<file path="src/rtl/fixed_to_float_seq_if.sv">
// Handshake and data bundle for the fixed-to-float converter.
// The master drives the operand and start pulse; the slave returns busy, done and result.
interface fixed_to_float_seq_if;
  logic        start;
  logic [31:0] fixed;
  logic [4:0]  fixpointpos;
  logic        busy;
  logic        done;
  logic [31:0] result;

  modport master (
    output start, fixed, fixpointpos,
    input  busy, done, result
  );

  modport slave (
    input  start, fixed, fixpointpos,
    output busy, done, result
  );
endinterface

</file>
<file path="src/rtl/fixed_to_float_seq.sv">
// Iterative 32-bit two's-complement fixed-point to IEEE-754 single converter.
// Normalises one bit per cycle and truncates the mantissa (round toward zero).
module fixed_to_float_seq (
  input  logic                  clk,
  input  logic                  rst,
  fixed_to_float_seq_if.slave   bus
);

  typedef enum logic [1:0] {
    IDLE = 2'd0,
    NORM = 2'd1,
    PACK = 2'd2
  } state_t;

  state_t      state_q, state_d;
  logic        sign_q, sign_d;
  logic [31:0] mag_q, mag_d;
  logic [4:0]  fpp_q, fpp_d;
  logic [4:0]  cnt_q, cnt_d;
  logic        zero_q, zero_d;
  logic [31:0] result_q, result_d;
  logic        done_q, done_d;
  logic [7:0]  exp_w;

  // Biased exponent: 127 + 31 - shifts - fractional bits, always within 96..158.
  assign exp_w = 8'd158 - {3'b000, cnt_q} - {3'b000, fpp_q};

  // NOTE: sequential state uses non-blocking assignments so every register
  // samples the values from before the edge, independent of statement order.
  always_ff @(posedge clk) begin
    if (rst) begin
      state_q  <= IDLE;
      sign_q   <= 1'b0;
      mag_q    <= '0;
      fpp_q    <= '0;
      cnt_q    <= '0;
      zero_q   <= 1'b0;
      result_q <= '0;
      done_q   <= 1'b0;
    end else begin
      state_q  <= state_d;
      sign_q   <= sign_d;
      mag_q    <= mag_d;
      fpp_q    <= fpp_d;
      cnt_q    <= cnt_d;
      zero_q   <= zero_d;
      result_q <= result_d;
      done_q   <= done_d;
    end
  end

  // NOTE: every signal written here gets a default first; a path that left
  // one unassigned would infer a latch.
  always_comb begin
    state_d  = state_q;
    sign_d   = sign_q;
    mag_d    = mag_q;
    fpp_d    = fpp_q;
    cnt_d    = cnt_q;
    zero_d   = zero_q;
    result_d = result_q;
    done_d   = 1'b0;

    unique case (state_q)
      IDLE: begin
        if (bus.start) begin
          sign_d  = bus.fixed[31];
          // Negating 0x80000000 wraps back to 0x80000000, the correct magnitude.
          mag_d   = bus.fixed[31] ? (~bus.fixed + 32'd1) : bus.fixed;
          fpp_d   = bus.fixpointpos;
          cnt_d   = '0;
          zero_d  = 1'b0;
          state_d = NORM;
        end
      end

      NORM: begin
        if (mag_q == 32'd0) begin
          zero_d  = 1'b1;
          state_d = PACK;
        end else if (mag_q[31]) begin
          state_d = PACK;
        end else begin
          mag_d = {mag_q[30:0], 1'b0};
          cnt_d = cnt_q + 5'd1;
        end
      end

      PACK: begin
        result_d = zero_q ? 32'h0000_0000 : {sign_q, exp_w, mag_q[30:8]};
        done_d   = 1'b1;
        state_d  = IDLE;
      end

      default: state_d = IDLE;
    endcase
  end

  assign bus.busy   = (state_q != IDLE);
  assign bus.done   = done_q;
  assign bus.result = result_q;

endmodule
</file>
<file path="src/flat_wrapper.sv">
// flat-port wrapper written by rule: the top's interface ports become plain ports
module fixed_to_float_seq_flat 
  (clk, rst, bus_start, bus_fixed, bus_fixpointpos, bus_busy, bus_done, bus_result);
  fixed_to_float_seq_if bus_i ();
  input  logic clk;
  input  logic rst;
  input wire logic [$bits(bus_i.start)-1:0] bus_start;
  input wire logic [$bits(bus_i.fixed)-1:0] bus_fixed;
  input wire logic [$bits(bus_i.fixpointpos)-1:0] bus_fixpointpos;
  output wire logic [$bits(bus_i.busy)-1:0] bus_busy;
  output wire logic [$bits(bus_i.done)-1:0] bus_done;
  output wire logic [$bits(bus_i.result)-1:0] bus_result;
  assign bus_i.start = bus_start;
  assign bus_i.fixed = bus_fixed;
  assign bus_i.fixpointpos = bus_fixpointpos;
  assign bus_busy = bus_i.busy;
  assign bus_done = bus_i.done;
  assign bus_result = bus_i.result;
  fixed_to_float_seq u_core (.clk(clk), .rst(rst), .bus(bus_i));
endmodule
</file>
<file path="config.mk">
export PLATFORM = asap7
export DESIGN_NAME = fixed_to_float_seq_flat
export DESIGN_NICKNAME = d
export VERILOG_FILES = /design/src/rtl/fixed_to_float_seq_if.sv /design/src/rtl/fixed_to_float_seq.sv /design/src/flat_wrapper.sv
export SDC_FILE = /design/constraint.sdc
export NUM_CORES = 1
export LEC_CHECK = 0
export BUFFER_PORTS_ARGS = -buffer_cell BUFx2_ASAP7_75t_R
export CORE_MARGIN = 1
export CORE_UTILIZATION = 53
export CORNER = TC
export DETAILED_ROUTE_END_ITERATION = 8
export GPL_ROUTABILITY_DRIVEN = 0
export GPL_TIMING_DRIVEN = 0
export HOLD_SLACK_MARGIN = 3.0
export PLACE_DENSITY_LB_ADDON = 0.15
export SLEW_MARGIN = 20
export SYNTH_ARGS = -nofsm -noshare
export SYNTH_HDL_FRONTEND = slang
export SYNTH_SLANG_ARGS = --single-unit
</file>
<file path="constraint.sdc">
# times in ps, capacitances in fF
create_clock -name clk -period 330 [get_ports clk]
set_clock_uncertainty 5 [all_clocks]
set_input_delay 66 -clock clk [delete_from_list [all_inputs] [get_ports clk]]
set_output_delay 66 -clock clk [all_outputs]
set_load 3 [all_outputs]
</file>
[Yosys cells after proc, flatten, opt, wreduce, memory -nomap -nowiden]
Index checks and enable logic that the tools add are counted.
Storage, ports and cells
  input bits: 40
  bits in registers: 79
  logic and storage cells: 48
  output and inout port bits: 34
Operators by class
  bitwise logic cells: 1
  mux-type cells: 18
  reduce and logical (&&, ||, !) cells: 9
  $add $sub $neg: 4
  eq/ne operators: 7
Operators by type and width (count)
  $mux W32: 5
  $pmux W32 S2: 1
  $add A32 B1 Y32 const B: 1
  $logic_not A32 Y1: 1
  $not A32 Y32: 1
  $mux W5: 3
  $pmux W5 S2: 1
  $sub A8 B5 Y8: 1
  $sub A8 B5 Y8 const A: 1
  $mux W2: 3
  $ne A2 B2 Y1 const B: 3
  $reduce_and A3 Y1: 2
  $add A5 B1 Y5 const B: 1
  $pmux W2 S2: 1
  $reduce_and A2 Y1: 2
  $reduce_and A4 Y1: 1
  $reduce_bool A2 Y1: 2
  $mux W1: 3
  $ne A3 B1 Y1 const B: 1
  $eq A2 B1 Y1 const B: 1
  $eq A2 B2 Y1 const B: 1
  $logic_not A2 Y1: 1
  $ne A2 B1 Y1 const B: 1
  $pmux W1 S2: 1

[Depth between registers and ports, before layout]
Gate-level depths: netlist of run 1.
  depth in word-level cells: 5
  gate-level depth with buffers: 11
  depth with buffers taken out: 10

[Worst setup path before layout of run 1]
Ideal clock, no wire load.
  path kind: register to register
  start point: register u_core.cnt_q[1]
  end point: register u_core.result_q[27] (netlist: u_core.bus.result[27])
  arrival time: 331.6 ps
  cell stages (with the launch flop): 12
  clock period less this slack: 356.8 ps
  library setup time: 20.2 ps
  path buffers: 1
  slack: -26.8 ps
  required time: 304.8 ps
  path through: DFFHQNx1 > BUFx2 > XOR2x2 > AND2x2 > INVx1 > FAx1 > INVx1 > FAx1 > XNOR2x2 > XNOR2x2 > AO21x1 > OA211x2
Between the ends
  word-level cells in the longest chain between the ends: 3
Ends and longest elaborated chain
  from (decl): RTL line fixed_to_float_seq.sv:19  | logic [4:0] cnt_q, cnt_d;
  from (signal assigned): RTL line fixed_to_float_seq.sv:45  | cnt_q <= cnt_d;
  $sub A8 B5 Y8 (2 in series): RTL line fixed_to_float_seq.sv:26  | assign exp_w = 8'd158 - {3'b000, cnt_q} - {3'b000, fpp_q};
  $mux W32: RTL line fixed_to_float_seq.sv:90  | result_d = zero_q ? 32'h0000_0000 : {sign_q, exp_w, mag_q[30:8]};
  to (signal assigned): RTL line fixed_to_float_seq.sv:47  | result_q <= result_d;
  to (decl): RTL line fixed_to_float_seq.sv:21  | logic [31:0] result_q, result_d;
Every way passes these cells.
A chain may end at the register's enable or synchronous reset.

[Final worst setup path of run 1]
  start point: register u_core.fpp_q[1]
  end point: register u_core.result_q[27] (netlist: u_core.bus.result[27])
Between the ends
  word-level cells in the longest chain between the ends: 2
Ends and longest elaborated chain
  from (decl): RTL line fixed_to_float_seq.sv:18  | logic [4:0] fpp_q, fpp_d;
  from (signal assigned): RTL line fixed_to_float_seq.sv:44  | fpp_q <= fpp_d;
  $sub A8 B5 Y8: RTL line fixed_to_float_seq.sv:26
  $mux W32: RTL line fixed_to_float_seq.sv:90
Every way passes these cells.

==> flow_metrics.py, run 1 <==
metrics = {
    "logic_synthesis": {
        "synth_fp_nets": 586,
        "yosys_warnings": 1,
        "synth.cell_area_sq_um": 68.63,
        "postSynthCellCount": 544,
        "ys_seq_area_frac": 0.3314,
        "syn_area_per_cell_sq_um": 0.1262,
        "ys.flop_type": "DFFHQNx1",
        "synth_top_cell_by_area": "DFFHQNx1",
        "synth.top_cell.area_share": 0.3314,
        "async_flop_share": 0,
        "synth.ff_latch_count": 78,
        "ys_top_cells_by_area": "DFFHQNx1 33%, OA21x2 8.5%, AO21x1 4.6%, XNOR2x2 4.4%, OA211x2 4.2%",
        "synth.distinct_cells": 37,
    },
    "floorplan": {
        "start_util": 0.5467,
        "fp.dieH_um": 13.38,
        "die_area_sq_um": 179.0,
        "num_rows": 41,
        "die_w_um": 13.38,
        "pin_count": 74,
        "core_sq_um": 125.5,
    },
    "timing": {
        "finalCritPeriodShare": 1.009,
        "slew_headroom": 0.7785,
        "layout_setup_ws_ps": -2.910,
        "min_period_ps": 332.9,
        "drv_slew": 0,
        "tns_ps": -2.910,
        "tightestPinTransition_ps": 70.88,
        "hold_viol": 0,
        "setup_viol": 1,
        "grt_setup_unrepaired": "yes",
        "fmax_ghz": 3.004,
    },
    "critical_path": {
        "path_cells": "XOR2x2 > AND2x4 > INVx4 > FAx1 > INVx1 > FAx1 > XNOR2x2 > XNOR2x2 > AO21x1 > OA211x2",
        "cp_slowest_cell": "DFFHQNx1",
        "critical_path.max_fanout": 2,
        "ff2ff_path_depth": 10,
        "startpoint_type": "flip-flop",
        "cp-end-kind": "flip-flop",
        "crit_cells": 10,
        "max_stage_delay_ps": 59,
        "critPathBufInv": 2,
        "crit_type": "reg2reg",
        "crit_family": "XOR/XNOR gates",
        "arrival_ps": 387,
        "crit_required_ps": 384,
    },
    "clock_tree": {
        "cts_sinks": 78,
        "cts_tree": "done",
        "ctsHoldBuffers": 0,
        "htree_levels": 3,
        "worstSkewPairLatency_ps": 64,
        "clkTransAtPathRegs_ps": 24,
        "cts_root_buf": "BUFx4",
        "clockBufferDepth": 2,
        "cts_made_buffers": 9,
    },
    "finish": {
        "fin_cells": 725,
        "n_antenna_cell": 0,
        "drive_above_1_share": 0.4883,
        "nets": 680,
        "fin_util": 0.6304,
        "n_fill_cell": 702,
        "area_growth_pct": 15.32,
        "multi_input_area_sq_um": 40.15,
        "seqCellArea_sq_um": 22.74,
    },
    "place": {
        "post-place-cells": 698,
        "hpwl_um": 1168,
        "dpl_worst_slack_ps": -26.76,
        "portBuffers": 72,
    },
    "job": {
        "maxCapViolCount": 0,
    },
    "detailed_routing": {
        "vias": 5160,
        "drtIter0Drc": 108,
        "drc": 0,
        "dr.pass1.iters": 4,
        "via_per_inst": 7.117,
        "wl_per_cell_um": 2.037,
        "dr_wl_m4_um": 125,
        "wl_m2_um": 584,
        "m3_length_um": 715,
        "ant_nets": 0,
        "wirelength_um": 1477,
    },
    "power_and_ir_drop": {
        "power.leakage_nw": 70.55,
        "power.total_mw": 0.7562,
        "ir_drop_mv": 2.808,
        "p_per_area_mw_per_mm2": 9555,
    },
    "grt": {
        "grt_pass1_wl_um": 2343,
        "grt_pass1_vias": 4786,
        "overflow": 0,
        "track_usage": 0.1026,
        "grt_max_degree": 13,
    },
    "worst_hold_path": {
        "whs_path_depth": 2,
        "hp-class": "in2reg",
    },
    "status": {
        "violations": "negative setup slack",
        "outcome": "finished, violations left",
    },
}
==> worst reg2reg max path, stage delays in order (launching register included) <==
cell and delay (ps):
DFFHQNx1 59, XOR2x2 40, AND2x4 21, INVx4 8, FAx1 28, INVx1 19
FAx1 26, XNOR2x2 42, XNOR2x2 26, AO21x1 19, OA211x2 34
==> path summary, 6_finish.rpt <==
kind | slack, ps | startpoint | endpoint
worst min register to register | 58 | u_core.mag_q[4]$_SDFFE_PP0P_ | u_core.mag_q[4]$_SDFFE_PP0P_
worst min-delay path | 26 | bus_fixpointpos[1] | u_core.fpp_q[1]$_SDFFE_PP0P_
worst max-delay path | -3 | u_core.fpp_q[1]$_SDFFE_PP0P_ | u_core.bus.result[27]$_SDFFE_PP0P_
worst max register to register | -3 | u_core.fpp_q[1]$_SDFFE_PP0P_ | u_core.bus.result[27]$_SDFFE_PP0P_
==> through the flow <==
stage / cell area (sq um) / hold WS, ps
finish: 79.14 / 25.89
global route: 79.14 / 20.37
CTS: 78.29 / 24.36
detailed placement: 76.30 / 57.89
global placement: 76.30 / 56.51
floorplan: 68.66 / 54.37
==> state kept, by name (all words and copies together) (netlist names) <==
| register | cells |
|---|---|
| u_core.bus.done | 1 |
| u_core.sign_q | 1 |
| u_core.mag_q | 32 |
| u_core.state_q | 2 |
| u_core.zero_q | 1 |
| u_core.fpp_q | 5 |
| u_core.cnt_q | 5 |
| u_core.bus.result | 31 |
==> synth_stat cells, drive strengths merged, types with 6 or more instances <==
library cell / count
AO21: 36
NOR2: 18
AOI221: 6
BUF: 39
AOI21: 7
OA211: 25
AND4: 9
OA22: 8
XOR2: 16
INV: 61
XNOR2: 20
AND3: 20
OR3: 31
AND2: 30
OA21: 57
NAND2: 24
OR5: 9
OR2: 9
DFFHQN: 78
OR4: 14
==> where the power goes <==
| group | leakage [nW] | internal, mW | total (mW) | switching [mW] |
|---|---|---|---|---|
| clock | 2.01 | 0.0835 | 0.180 | 0.0966 |
| sequential | 17.4 | 0.318 | 0.339 | 0.0218 |
| combinational | 51.1 | 0.123 | 0.237 | 0.114 |
| total | 70.5 | 0.524 | 0.756 | 0.232 |
==> cell families (layout without fill, tap and decap cells) <==
kind of cell	count (synthesis)	in the layout	share of synthesized area
AO/OA/AOI/OAI	158	158	0.2632
AND/OR/NAND/NOR	168	168	0.2267
XOR/XNOR	36	36	0.08434
adder cells (fa/ha/maj)	4	4	0.009773
buffers and inverters	100	199	0.08455
flip-flops	78	78	0.3314
==> layer usage <==
| layer | vias up | global-route usage | share of wire |
|---|---|---|---|
| M1 | 2072 | - | - |
| M2 | 2740 | 0.2377 | 0.40 |
| M3 | 296 | 0.1999 | 0.48 |
| M4 | 50 | 0.02697 | 0.085 |
| M5 | 2 | 0.03796 | 0.034 |
| M6 | 0 | 0 | 0 |
| M7 | - | 0 | 0 |
==> cell usage in the layout (no fill, tap or decap), types with 3 or more instances in the layout <==
cell type,instances
BUFx3,18
AOI221x1,6
OR3x1,31
OA31x2,3
AO21x1,36
DFFHQNx1,78
AOI21x1,7
XNOR2x2,19
OAI21x1,4
OR5x1,7
AOI211x1,3
AND3x1,19
OAI22x1,4
BUFx2,101
OR4x1,12
INVx1,60
OR2x2,9
NOR2x1,18
BUFx6f,4
OA21x2,57
BUFx4,9
XOR2x2,16
BUFx4f,3
AND2x2,29
NAND2x1,24
OA211x2,25
AND4x1,9
OA22x2,8
==> cell type report <==
type                       instances  area share
sequential                        78      0.2874
tap                               82     0.03021
clock inverter                     2    0.001842
buffer                            38     0.03979
timing repair buffer              84     0.07959
inverter                          61     0.03427
multi-input combinational        366      0.5074
clock buffer                      14     0.01953
==> what timing repair did <==
item,in CTS,in global routing
setup endpoints to repair,13,12
pin swaps,4,5
resized for setup,3,4
setup buffers,3,9
No activity file was read; power rests on OpenSTA's default activity.
==> inputs of run 2 (changes only) <==
--- a/config.mk
+++ b/config.mk
@@ -11,7 +11,6 @@
 export CORNER = TC
 export DETAILED_ROUTE_END_ITERATION = 8
 export GPL_ROUTABILITY_DRIVEN = 0
-export GPL_TIMING_DRIVEN = 0
 export HOLD_SLACK_MARGIN = 3.0
 export PLACE_DENSITY_LB_ADDON = 0.15
 export SLEW_MARGIN = 20
==> run 2 against run 1 <==
The run now ends clean. Non-clock buffer count stayed put. Final cell count did not move. Power rose by 1.8%. Sequential power barely moved. Final area rose by 0.44%. Die area stayed put.
==> flow_metrics.py, run 2 (synthesis results as in run 1) <==
metrics = {
    "status": {
        "outcome": "completed",
    },
    "finish": {
        "n_antenna_cell": 0,
        "drive_above_1_share": 0.4868,
        "nets": 680,
        "postLayoutCellArea_sq_um": 79.49,
        "regMostFlops": "u_core.mag_q",
        "layout_common_cells": "78 x DFFHQNx1, 73 x BUFx2, 60 x INVx1",
        "largest_register_ffs": 32,
        "area_growth_pct": 15.83,
        "layout_commonest_cell": "DFFHQNx1",
    },
    "critical_path": {
        "reg2reg_from": "u_core.fpp_q[1]$_SDFFE_PP0P_",
        "crit_required_ps": 385,
        "ff2ff_path_depth": 10,
        "r2r_slack_ps": 2,
        "critical_path.max_fanout": 2,
        "cp-end-kind": "flip-flop",
        "reg2reg_to": "u_core.bus.result[27]$_SDFFE_PP0P_",
        "crit_type": "reg2reg",
        "startpoint_type": "flip-flop",
        "arrival_ps": 384,
    },
    "power_and_ir_drop": {
        "comb_power_share": 0.310,
        "swShare": 0.3000,
        "pwr-share-clk": 0.252,
        "intPower_mw": 0.5387,
        "ir_drop_mv": 3.473,
        "seqPwrFrac": 0.438,
        "switchingPower_mw": 0.2310,
        "p_per_area_mw_per_mm2": 9684,
        "power.leakage_nw": 71.31,
    },
    "grt": {
        "use_m4": 0.03210,
        "use_m2": 0.2303,
        "track_usage": 0.09918,
        "grt_max_degree": 48,
        "grt-busiest-layer": "M2",
        "grt_pass1_wl_um": 2302,
        "m3_usage": 0.1944,
        "grt_pass1_vias": 4898,
        "overflow": 0,
    },
    "floorplan": {
        "die_w_um": 13.38,
        "die_area_sq_um": 179.0,
        "pin_count": 74,
        "start_util": 0.5467,
        "core_sq_um": 125.5,
        "num_rows": 41,
        "fp.dieH_um": 13.38,
    },
    "worst_hold_path": {
        "hp-class": "in2reg",
        "whs_path_depth": 2,
        "hold_path_end": "u_core.fpp_q[2]$_SDFFE_PP0P_",
        "hp-start": "bus_fixpointpos[2]",
    },
    "detailed_routing": {
        "wl_per_cell_um": 1.970,
        "dr.pass1.iters": 3,
        "drc": 0,
        "vias": 5185,
        "wirelength_um": 1428,
        "drtIter0Drc": 109,
        "ant_nets": 0,
        "via_per_inst": 7.152,
    },
    "place": {
        "dpl_worst_slack_ps": -19.62,
        "placed_cell_area_sq_um": 77.54,
        "portBuffers": 73,
        "hpwl_um": 1094,
    },
    "clock_tree": {
        "cts_resized": 0,
        "clockBufferDepth": 2,
        "clkTransAtPathRegs_ps": 24,
        "cts_tree": "done",
        "cts_made_buffers": 9,
        "cts_root_buf": "BUFx4",
        "ctsHoldBuffers": 0,
        "htree_levels": 3,
        "cts_sinks": 78,
        "worstSkewPairLatency_ps": 64,
    },
    "timing": {
        "tightestPinTransition_ps": 103.6,
        "drv_slew": 0,
        "finalCritPeriodShare": 0.9948,
        "layout_setup_ws_ps": 1.705,
        "slew_headroom": 0.6763,
        "setup_viol": 0,
        "grt_setup_unrepaired": "yes",
        "fmax_ghz": 3.046,
        "min_period_ps": 328.3,
        "hold_viol": 0,
    },
    "job": {
        "maxCapViolCount": 0,
    },
}
## run 2: metal layers
metal | wire (um) | up-vias
M1 | - | 2072
M6 | 0 | 0
M2 | 557 | 2796
M5 | 38 | 0
M7 | 0 | -
M3 | 699 | 278
M4 | 132 | 39
## run 2: worst max path at each step
stage / from / end / slack, ps / cells after the start
finish: u_core.fpp_q[1]$_SDFFE_PP0P_ / u_core.bus.result[27]$_SDFFE_PP0P_ / 2 / 10
global placement: bus_fixed[0] / u_core.mag_q[18]$_SDFFE_PP0P_ / -19 / 7
CTS: u_core.fpp_q[1]$_SDFFE_PP0P_ / u_core.bus.result[27]$_SDFFE_PP0P_ / -0.07 / 10
global route: u_core.fpp_q[1]$_SDFFE_PP0P_ / u_core.bus.result[27]$_SDFFE_PP0P_ / -8 / 10
floorplan: u_core.cnt_q[1]$_SDFFE_PP0P_ / u_core.bus.result[27]$_SDFFE_PP0P_ / -17 / 11
detailed placement: bus_fixed[0] / u_core.mag_q[18]$_SDFFE_PP0P_ / -20 / 7
## run 2: through the flow
stage	utilization	instances	TNS (ps)	total power [mW]	hold slack (ps)
5_1_grt	0.6332	725	-8.198	0.7918	20.73
3_5_place_dp	0.6177	708	-148.7	0.5848	56.82
2_1_floorplan	-	544	-16.85	0.5332	54.37
4_1_cts	0.6332	725	-0.06739	0.7698	24.24
6_report	0.6332	725	0	0.7698	26.04
3_3_place_gp	0.6177	708	-131.2	0.5830	56.36
## run 2: timing repair
action | CTS | global route
pin swaps | 4 | 0
hold endpoints to repair | 0 | 0
setup endpoints to repair | 1 | 1
setup buffers | 1 | 0
## run 2: worst max-delay path, cell delays in order, from the launching register on
cell      delay (ps)
DFFHQNx1          59
XOR2x2            39
AND2x2            21
INVx2              9
FAx1              25
INVx1             20
FAx1              28
XNOR2x2           41
XNOR2x2           25
AO21x1            19
OA211x2           34
## run 2: cell type report
class	instances	area (sq um)
Clock buffer	15	1.793
Clock inverter	1	0.07290
Fill cell	690	46.04
Inverter	61	2.683
Multi-Input combinational cell	366	40.08
Sequential cell	78	22.74
Tap cell	82	2.391
Timing Repair Buffer	122	9.725
## run 2: power groups by stage
stage                     combinational (mW)  sequential [mW]  clock [mW]
final                                  0.239            0.337       0.194
after global routing                   0.248            0.338       0.205
after CTS                              0.238            0.337       0.195
after detailed placement               0.236            0.349           0
after global placement                 0.235            0.349           0
after floorplan                        0.186            0.347           0
==> inputs of run 3 (changes only) <==
--- a/config.mk
+++ b/config.mk
@@ -7,12 +7,14 @@
 export LEC_CHECK = 0
 export BUFFER_PORTS_ARGS = -buffer_cell BUFx2_ASAP7_75t_R
 export CORE_MARGIN = 1
-export CORE_UTILIZATION = 53
+export CORE_UTILIZATION = 54
 export CORNER = TC
+export CTS_BUF_LIST = BUFx8_ASAP7_75t_R
+export CTS_CLUSTER_DIAMETER = 15
 export DETAILED_ROUTE_END_ITERATION = 8
 export GPL_ROUTABILITY_DRIVEN = 0
 export HOLD_SLACK_MARGIN = 3.0
-export PLACE_DENSITY_LB_ADDON = 0.15
+export PLACE_DENSITY_LB_ADDON = 0.12
 export SLEW_MARGIN = 20
 export SYNTH_ARGS = -nofsm -noshare
 export SYNTH_HDL_FRONTEND = slang
==> run 3 against run 2 <==
Flip-flop and latch count unchanged. Power up 3.6%. Non-clock buffer count up 1. Die area down 1.6%. Sequential power about the same. Critical path depth unchanged. Setup slack better by 3.3 ps. Register-to-register slack better by 3 ps. Core utilization up 1.1 points. First-iteration DRC count down 6.4%. Clock power up 10%. Routed wire length up 0.63%. Largest cell class unchanged.
==> flow_metrics.py, run 3 (synthesis results as in run 1) <==
metrics = {
    "floorplan": {
        "core_sq_um": 124.3,
        "num_rows": 41,
        "start_util": 0.5519,
        "die_w_um": 13.27,
        "pin_count": 74,
        "fp.dieH_um": 13.27,
        "die_area_sq_um": 176.2,
    },
    "detailed_routing": {
        "vias": 5236,
        "ant_nets": 0,
        "wl_per_cell_um": 1.979,
        "wirelength_um": 1437,
        "drtIter0Drc": 102,
        "dr.pass1.iters": 4,
        "via_per_inst": 7.212,
        "drc": 0,
    },
    "clock_tree": {
        "worstSkewPairLatency_ps": 54,
        "clockBufferDepth": 2,
        "clkTransAtPathRegs_ps": 16,
        "htree_levels": 3,
        "cts_tree": "done",
        "cts_made_buffers": 9,
        "cts_sinks": 78,
        "cts_root_buf": "BUFx8",
    },
    "grt": {
        "grt_max_degree": 34,
        "grt_pass1_vias": 4880,
        "grt_pass1_wl_um": 2296,
        "track_usage": 0.09970,
        "overflow": 0,
    },
    "critical_path": {
        "max_stage_delay_ps": 56,
        "reg2reg_from": "u_core.cnt_q[1]$_SDFFE_PP0P_",
        "crit_start": "u_core.cnt_q[1]$_SDFFE_PP0P_",
        "arrival_ps": 368,
        "startpoint_type": "flip-flop",
        "crit_required_ps": 373,
        "path_cells": "XOR2x2 > AND2x4 > INVx3 > FAx1 > INVx1 > FAx1 > XNOR2x2 > XNOR2x2 > AO21x1 > OA211x2",
        "crit_type": "reg2reg",
        "critical_path.max_fanout": 2,
        "r2r_slack_ps": 5,
        "cp-end-kind": "flip-flop",
        "cp_slowest_cell": "DFFHQNx1",
    },
    "place": {
        "hpwl_um": 1092,
        "post-place-cells": 708,
        "portBuffers": 73,
    },
    "finish": {
        "n_antenna_cell": 0,
        "layout_commonest_cell": "DFFHQNx1",
        "seqCellArea_sq_um": 22.74,
        "n_fill_cell": 679,
        "multi_input_area_sq_um": 40.15,
        "largest_register_ffs": 32,
        "fin_util": 0.6438,
        "drive_above_1_share": 0.4891,
        "fin_cells": 726,
        "regMostFlops": "u_core.mag_q",
        "layout_common_cells": "78 x DFFHQNx1, 73 x BUFx2, 60 x INVx1",
        "nets": 681,
        "area_growth_pct": 16.63,
    },
    "status": {
        "outcome": "completed",
    },
    "worst_hold_path": {
        "hp-class": "in2reg",
        "hp-start": "bus_fixpointpos[0]",
    },
    "power_and_ir_drop": {
        "p_per_area_mw_per_mm2": 9961,
        "ir_drop_mv": 6.729,
        "power.leakage_nw": 72.02,
    },
    "timing": {
        "setup_viol": 0,
        "drv_slew": 0,
        "min_period_ps": 325.0,
        "hold_viol": 0,
        "fmax_ghz": 3.077,
        "finalCritPeriodShare": 0.9847,
        "tightestPinTransition_ps": 122.6,
        "grt_setup_unrepaired": "yes",
        "slew_headroom": 0.6167,
    },
    "job": {
        "maxCapViolCount": 0,
    },
}
==> run 3: changes by cell type in the layout (fill, tap and decap cells not counted) <==
cell	change
BUFx4f	-4
AND2x2	-1
INVx2	+3
AND3x2	+1
BUFx4	-9
BUFx8	+10
BUFx10	-2
BUFx6f	+1
AND3x1	-1
AND2x4	+1
INVx5	+2
==> run 3: worst paths after layout <==
kind | cells past startpoint | to
setup reg to reg | 10 | u_core.bus.result[27]$_SDFFE_PP0P_
hold reg to reg | 1 | u_core.mag_q[4]$_SDFFE_PP0P_
setup / recovery | 10 | u_core.bus.result[27]$_SDFFE_PP0P_
hold / removal | 2 | u_core.fpp_q[0]$_SDFFE_PP0P_
==> run 3: routing by layer <==
metal / routed length [um] / vias to the layer above / global-route usage
M1: - / 2074 / -
M2: 565 / 2835 / 0.2262
M3: 723 / 276 / 0.2052
M4: 111 / 51 / 0.02752
M5: 37 / 0 / 0.02621
M6: 0 / 0 / 0
M7: 0 / - / 0
==> run 3: stage by stage <==
step	area, sq um	hold WS (ps)	setup WS [ps]	TNS, ps	total power, mW
2_1_floorplan	68.66	54.37	-16.85	-16.85	0.5332
3_3_place_gp	77.59	57.75	-25.70	-231.1	0.5863
3_5_place_dp	77.59	57.65	-29.50	-264.3	0.5884
4_1_cts	80.02	38.19	0.7115	0	0.7977
5_1_grt	80.04	36.96	-4.583	-4.583	0.8174
6_report	80.04	39.38	5.041	0	0.7973
==> run 3: cell type report <==
| cell class | instances | share of cell area |
|---|---|---|
| Clock inverter | 6 | 0.005464 |
| Sequential cell | 78 | 0.2842 |
| Timing Repair Buffer | 123 | 0.1233 |
| Multi-Input combinational cell | 366 | 0.5016 |
| Inverter | 61 | 0.03370 |
| Clock buffer | 10 | 0.02186 |
| Tap cell | 82 | 0.02987 |
==> run 3: where the power goes <==
group,switching (mW),internal (mW)
logic,0.118,0.127
registers,0.0188,0.320
clock network,0.104,0.109
==> run 3: worst max-delay path, delay by kind of cell, from the launching register on <==
family                   cells  cell delay, ps
AO/OA/AOI/OAI                2              54
XOR/XNOR                     3             107
flip-flops                   1              56
AND/OR/NAND/NOR              1              20
buffers and inverters        2              26
adder cells (fa/ha/maj)      2              51
==> run 3: what timing repair did <==
action                                 4_1_cts  5_1_grt
setup buffers                                2        0
pin swaps                                    6        1
gates resized for setup                      1        2
hold buffers                                 0        0
setup endpoints to repair                    3        2
endpoints found under the hold margin        0        0
